--- config.mk ---
export PLATFORM = asap7
export DESIGN_NAME = lc4_regfile_2w4r
export DESIGN_NICKNAME = d
export VERILOG_FILES = /design/src/rtl/lc4_regfile_2w4r.sv
export SDC_FILE = /design/constraint.sdc
export NUM_CORES = 1
export LEC_CHECK = 0
export BUFFER_PORTS_ARGS = -buffer_cell BUFx2_ASAP7_75t_R
export CORE_UTILIZATION = 46
export CORNER = TC
export CTS_BUF_LIST = BUFx16f_ASAP7_75t_R
export CTS_CLUSTER_DIAMETER = 50
export DETAILED_ROUTE_END_ITERATION = 8
export PLACE_DENSITY = 0.66
export SYNTH_ARGS = -nofsm -noshare
export SYNTH_HDL_FRONTEND = slang
export SYNTH_SLANG_ARGS = --single-unit
export TNS_END_PERCENT = 5
--- constraint.sdc ---
# times in ps, capacitances in fF
create_clock -name clk -period 380 [get_ports clk]
set_input_delay 57 -clock clk [delete_from_list [all_inputs] [get_ports clk]]
set_output_delay 57 -clock clk [all_outputs]
set_load 0.5 [all_outputs]
--- src/rtl/lc4_regfile_2w4r.sv ---
// Dual-issue LC4 register file: four bypassed read ports, two write ports
// (port B is the younger instruction) and a per-register busy scoreboard.
module lc4_regfile_2w4r #(
  parameter  int unsigned n     = 16,
  parameter  int unsigned NREGS = 8,
  localparam int unsigned AW    = $clog2(NREGS)
) (
  input  logic             clk,
  input  logic             rst,
  input  logic             gwe,
  input  logic [AW-1:0]    i_a_rs,
  output logic [n-1:0]     o_a_rs_data,
  input  logic [AW-1:0]    i_a_rt,
  output logic [n-1:0]     o_a_rt_data,
  input  logic [AW-1:0]    i_b_rs,
  output logic [n-1:0]     o_b_rs_data,
  input  logic [AW-1:0]    i_b_rt,
  output logic [n-1:0]     o_b_rt_data,
  input  logic [AW-1:0]    i_a_rd,
  input  logic [n-1:0]     i_a_wdata,
  input  logic             i_a_we,
  input  logic [AW-1:0]    i_b_rd,
  input  logic [n-1:0]     i_b_wdata,
  input  logic             i_b_we,
  input  logic             i_alloc_we,
  input  logic [AW-1:0]    i_alloc_rd,
  output logic [NREGS-1:0] o_busy
);

  logic [n-1:0]     regs [NREGS];
  logic [NREGS-1:0] busy_q;
  logic [NREGS-1:0] busy_nxt;
  logic             wa;
  logic             wb;
  logic             wal;
  logic             a_byp;
  logic             b_byp;

  assign wa    = gwe & i_a_we;
  assign wb    = gwe & i_b_we;
  assign wal   = gwe & i_alloc_we;
  // Bypass is suppressed during reset so reads reflect the stored state.
  assign a_byp = wa & ~rst;
  assign b_byp = wb & ~rst;

  function automatic logic [n-1:0] read_port(
    input logic [AW-1:0] s,
    input logic          bb,
    input logic [AW-1:0] brd,
    input logic [n-1:0]  bdat,
    input logic          ab,
    input logic [AW-1:0] ard,
    input logic [n-1:0]  adat,
    input logic [n-1:0]  stored
  );
    if (bb && s == brd) begin
      return bdat;
    end else if (ab && s == ard) begin
      return adat;
    end
    return stored;
  endfunction

  always_comb begin
    o_a_rs_data = read_port(i_a_rs, b_byp, i_b_rd, i_b_wdata, a_byp, i_a_rd, i_a_wdata, regs[i_a_rs]);
    o_a_rt_data = read_port(i_a_rt, b_byp, i_b_rd, i_b_wdata, a_byp, i_a_rd, i_a_wdata, regs[i_a_rt]);
    o_b_rs_data = read_port(i_b_rs, b_byp, i_b_rd, i_b_wdata, a_byp, i_a_rd, i_a_wdata, regs[i_b_rs]);
    o_b_rt_data = read_port(i_b_rt, b_byp, i_b_rd, i_b_wdata, a_byp, i_a_rd, i_a_wdata, regs[i_b_rt]);
  end

  // Retiring writes clear first; a same-cycle dispatch then re-sets the bit.
  always_comb begin
    busy_nxt = busy_q;
    for (int unsigned k = 0; k < NREGS; k++) begin
      if ((wa && i_a_rd == AW'(k)) || (wb && i_b_rd == AW'(k))) begin
        busy_nxt[k] = 1'b0;
      end
      if (wal && i_alloc_rd == AW'(k)) begin
        busy_nxt[k] = 1'b1;
      end
    end
  end

  // Port B is written last so it wins a same-destination conflict.
  always_ff @(posedge clk) begin
    if (rst) begin
      for (int unsigned k = 0; k < NREGS; k++) begin
        regs[k] <= '0;
      end
      busy_q <= '0;
    end else begin
      if (wa) begin
        regs[i_a_rd] <= i_a_wdata;
      end
      if (wb) begin
        regs[i_b_rd] <= i_b_wdata;
      end
      busy_q <= busy_nxt;
    end
  end

  assign o_busy = busy_q;

endmodule

==> impl_metrics.json <==
{
  "outcome": "finished clean",
  "worst_pin_slew_ps": 151,
  "grt_usage_pct": 15.3,
  "drive_above_1_share_pct": 46.0,
  "postCtsHoldBufs": 0,
  "tns_ps": 0,
  "p_leak_nw": 190,
  "syn_nets": 1940,
  "placed_area_um2": 211,
  "ios": 131,
  "synth_seq_area_share_pct": 19.0,
  "wl_m4_um": 1300,
  "dr_wl_m3_um": 3230,
  "worstPathArrival_ps": 319,
  "clk_pin_slew_ps": 12,
  "switchingPower_uw": 512,
  "portBuffers": 130,
  "nets": 1932,
  "synth.avg_cell_area_um2": 0.111,
  "synth_compound_area_share_pct": 39.1,
  "place.gp.congestion": 0.633,
  "core-area_um2": 447,
  "pwr-share-clk_pct": 35.9,
  "dieArea_um2": 542,
  "p_seq_share_pct": 31.3,
  "p_comb_share_pct": 32.8,
  "synth_top_cell_area_share_pct": 19.0,
  "hold_class": "in -> reg",
  "cts_root_buf": "BUFx16f",
  "die_w_um": 23.3,
  "synth_fa_ha_area_share_pct": 0,
  "ys_warn_count": 1,
  "p_total_mw": 1.62,
  "drt-m2-wl_um": 2300,
  "start_kind": "input pin",
  "end_kind": "primary output",
  "yosys.area_share.simple_pct": 26.6,
  "setup_viol": 0,
  "max_slew_margin_pct": 52.7,
  "vias_per_cell": 9.35,
  "grt_pass1_wl_um": 9920,
  "synth_async_sr_flop_share_pct": 0,
  "ys_seq_elements": 136,
  "first_pass_iters": 6,
  "yosysTopAreaCell": "DFFHQNx1",
  "hold_violations": 0,
  "syn_inst": 1881,
  "initial_core_util_pct": 46.6,
  "grt_overflow": 0,
  "num_rows": 78,
  "antenna_left": 0,
  "syn2layout_area_growth_pct": 4.70,
  "slew_violations": 0,
  "cts_tree": "built",
  "dieHeight_um": 23.3,
  "crit_path_max_fanout": 8,
  "maxCapViolations": 0,
  "post-dp-hpwl_um": 5090,
  "ir_worst_vdd_mv": 4.30,
  "nFillCells": 2382,
  "synthTopCellsByArea": "DFFHQNx1, OA211x2, NAND2x1",
  "synth.cell_area_um2": 208,
  "finalCriticalPeriod_ps": 376,
  "antenna_cells": 0,
  "finalCritPeriodShare_pct": 98.9,
  "wl_um": 7080,
  "final_cell_area_um2": 218,
  "sw_frac_of_total_pct": 31.6,
  "synth_comb_area_leader": "compound AO/OA/AOI/OAI gates",
  "ys.flop_type": "DFFHQNx1",
  "cts-buffers-inserted": 17,
  "synth_xor_area_share_pct": 2.78,
  "synth.distinct_cells": 36,
  "p_per_area_nw_per_um2": 7430,
  "insertion_delay_ps": 62,
  "max_freq_ghz": 2.66,
  "crit_required_ps": 323,
  "grt_max_degree": 65,
  "clk_path_buf_depth": 2,
  "drc": 0,
  "htreeDepth": 4,
  "p_int_mw": 1.11,
  "fin_skew_ps": 0,
  "grt_setup_unrepaired": "false",
  "via_count": 19100,
  "drtIter0Drc": 616,
  "wl_per_cell_um": 3.47,
  "grt_pass1_vias": 15900,
  "critPathKind": "in -> out",
  "cts.sink_count": 136
}
-- synth_stat cells (27+ instances only) --
library cell  instances
AO221x1              46
NAND2x1             280
AO22x1               32
OR3x1               135
AO21x1              161
BUFx6f               27
NOR2x1               34
BUFx2               181
DFFHQNx1            136
AND2x2               67
OR2x2                32
INVx1               111
AOI21x1              35
OA21x2              164
OA211x2             284
BUFx3                37
-- area by class of cell --
cell class	count	area, µm²	area share [%]
Multi-Input combinational cell	1381	142	65.4
Clock buffer	20	6.42	2.94
Clock inverter	12	0.816	0.374
Timing Repair Buffer	225	19.2	8.80
Inverter	112	4.91	2.25
Tap cell	156	4.55	2.09
Sequential cell	136	39.7	18.2
-- state kept, by name (all words and copies together) (netlist names) --
signal  count
o_busy      8
regs      128
-- power groups by stage --
stage | combinational, mW | clock, mW | sequential (mW)
after floorplan | 0.449 | 0 | 0.492
after global placement | 0.518 | 0 | 0.517
after detailed placement | 0.522 | 0 | 0.516
after CTS | 0.524 | 0.581 | 0.507
after global routing | 0.547 | 0.596 | 0.509
final | 0.531 | 0.583 | 0.507
-- cell usage in the layout, fill, tap and decap left out, types with 8 or more instances in the layout --
cell and instances:
BUFx2 126, INVx1 111, AND2x2 67, AO22x1 32, OA21x2 164, OR2x2 32, BUFx16f 20, INVx2 8
XOR2x2 23, BUFx3 81, AO221x1 46, XNOR2x2 12, BUFx6f 12, DFFHQNx1 136, AND3x1 18, OR3x1 135
NAND2x1 280, AO21x1 161, NOR2x1 34, AOI21x1 35, OA211x2 284
-- per-stage QoR --
| step | hold slack [ps] | utilization, % | worst slack (ps) | std cells |
|---|---|---|---|---|
| 4_1_cts | 19.5 | 48.8 | 4.37 | 2042 |
| 2_1_floorplan | 62.9 | - | 68.1 | 1881 |
| 5_1_grt | 21.7 | 48.8 | 0.513 | 2042 |
| 3_3_place_gp | 63.9 | 47.2 | 3.78 | 2010 |
| 6_report | 23.9 | 48.8 | 4.02 | 2042 |
| 3_5_place_dp | 64.8 | 47.2 | 4.37 | 2010 |
-- critical path, cell delays in order --
cell and delay (ps):
BUFx2 29, XOR2x2 34, OR5x2 71, NAND2x2 24, BUFx3 32, AO21x1 23
OA21x2 26, BUFx2 20
-- final timing paths --
kind	start	endpoint	slack, ps	depth (start not counted)
worst max register to register	regs[5][0]$_DFFE_PP_	regs[5][0]$_DFFE_PP_	204	3
worst max-delay path	i_b_rd[2]	o_b_rs_data[3]	4	8
worst min register to register	o_busy[1]$_SDFFE_PP0P_	o_busy[1]$_SDFFE_PP0P_	65	2
worst min-delay path	i_alloc_rd[0]	o_busy[7]$_SDFFE_PP0P_	24	2
-- per-layer routing --
layer	share of wire [%]	vias up	GRT usage, %
M7	0.13	-	0.167
M6	0.16	2	0.0230
M4	18	170	5.99
M2	32	10300	35.6
M5	3.3	14	3.65
M3	46	1981	29.3
M1	-	6654	-
-- kinds of logic after synthesis --
logic type | count (synthesis)
buffers and inverters | 364
AND/OR/NAND/NOR | 605
AO/OA/AOI/OAI | 740
XOR/XNOR | 36
flip-flops | 136
-- what timing repair did --
| item | in CTS | in global routing |
|---|---|---|
| setup buffers | 0 | 0 |
| resized for setup | 0 | 2 |
| setup endpoints to repair | 0 | 14 |
| hold endpoints to repair | 0 | 0 |
(Power assumes the default switching activity.)
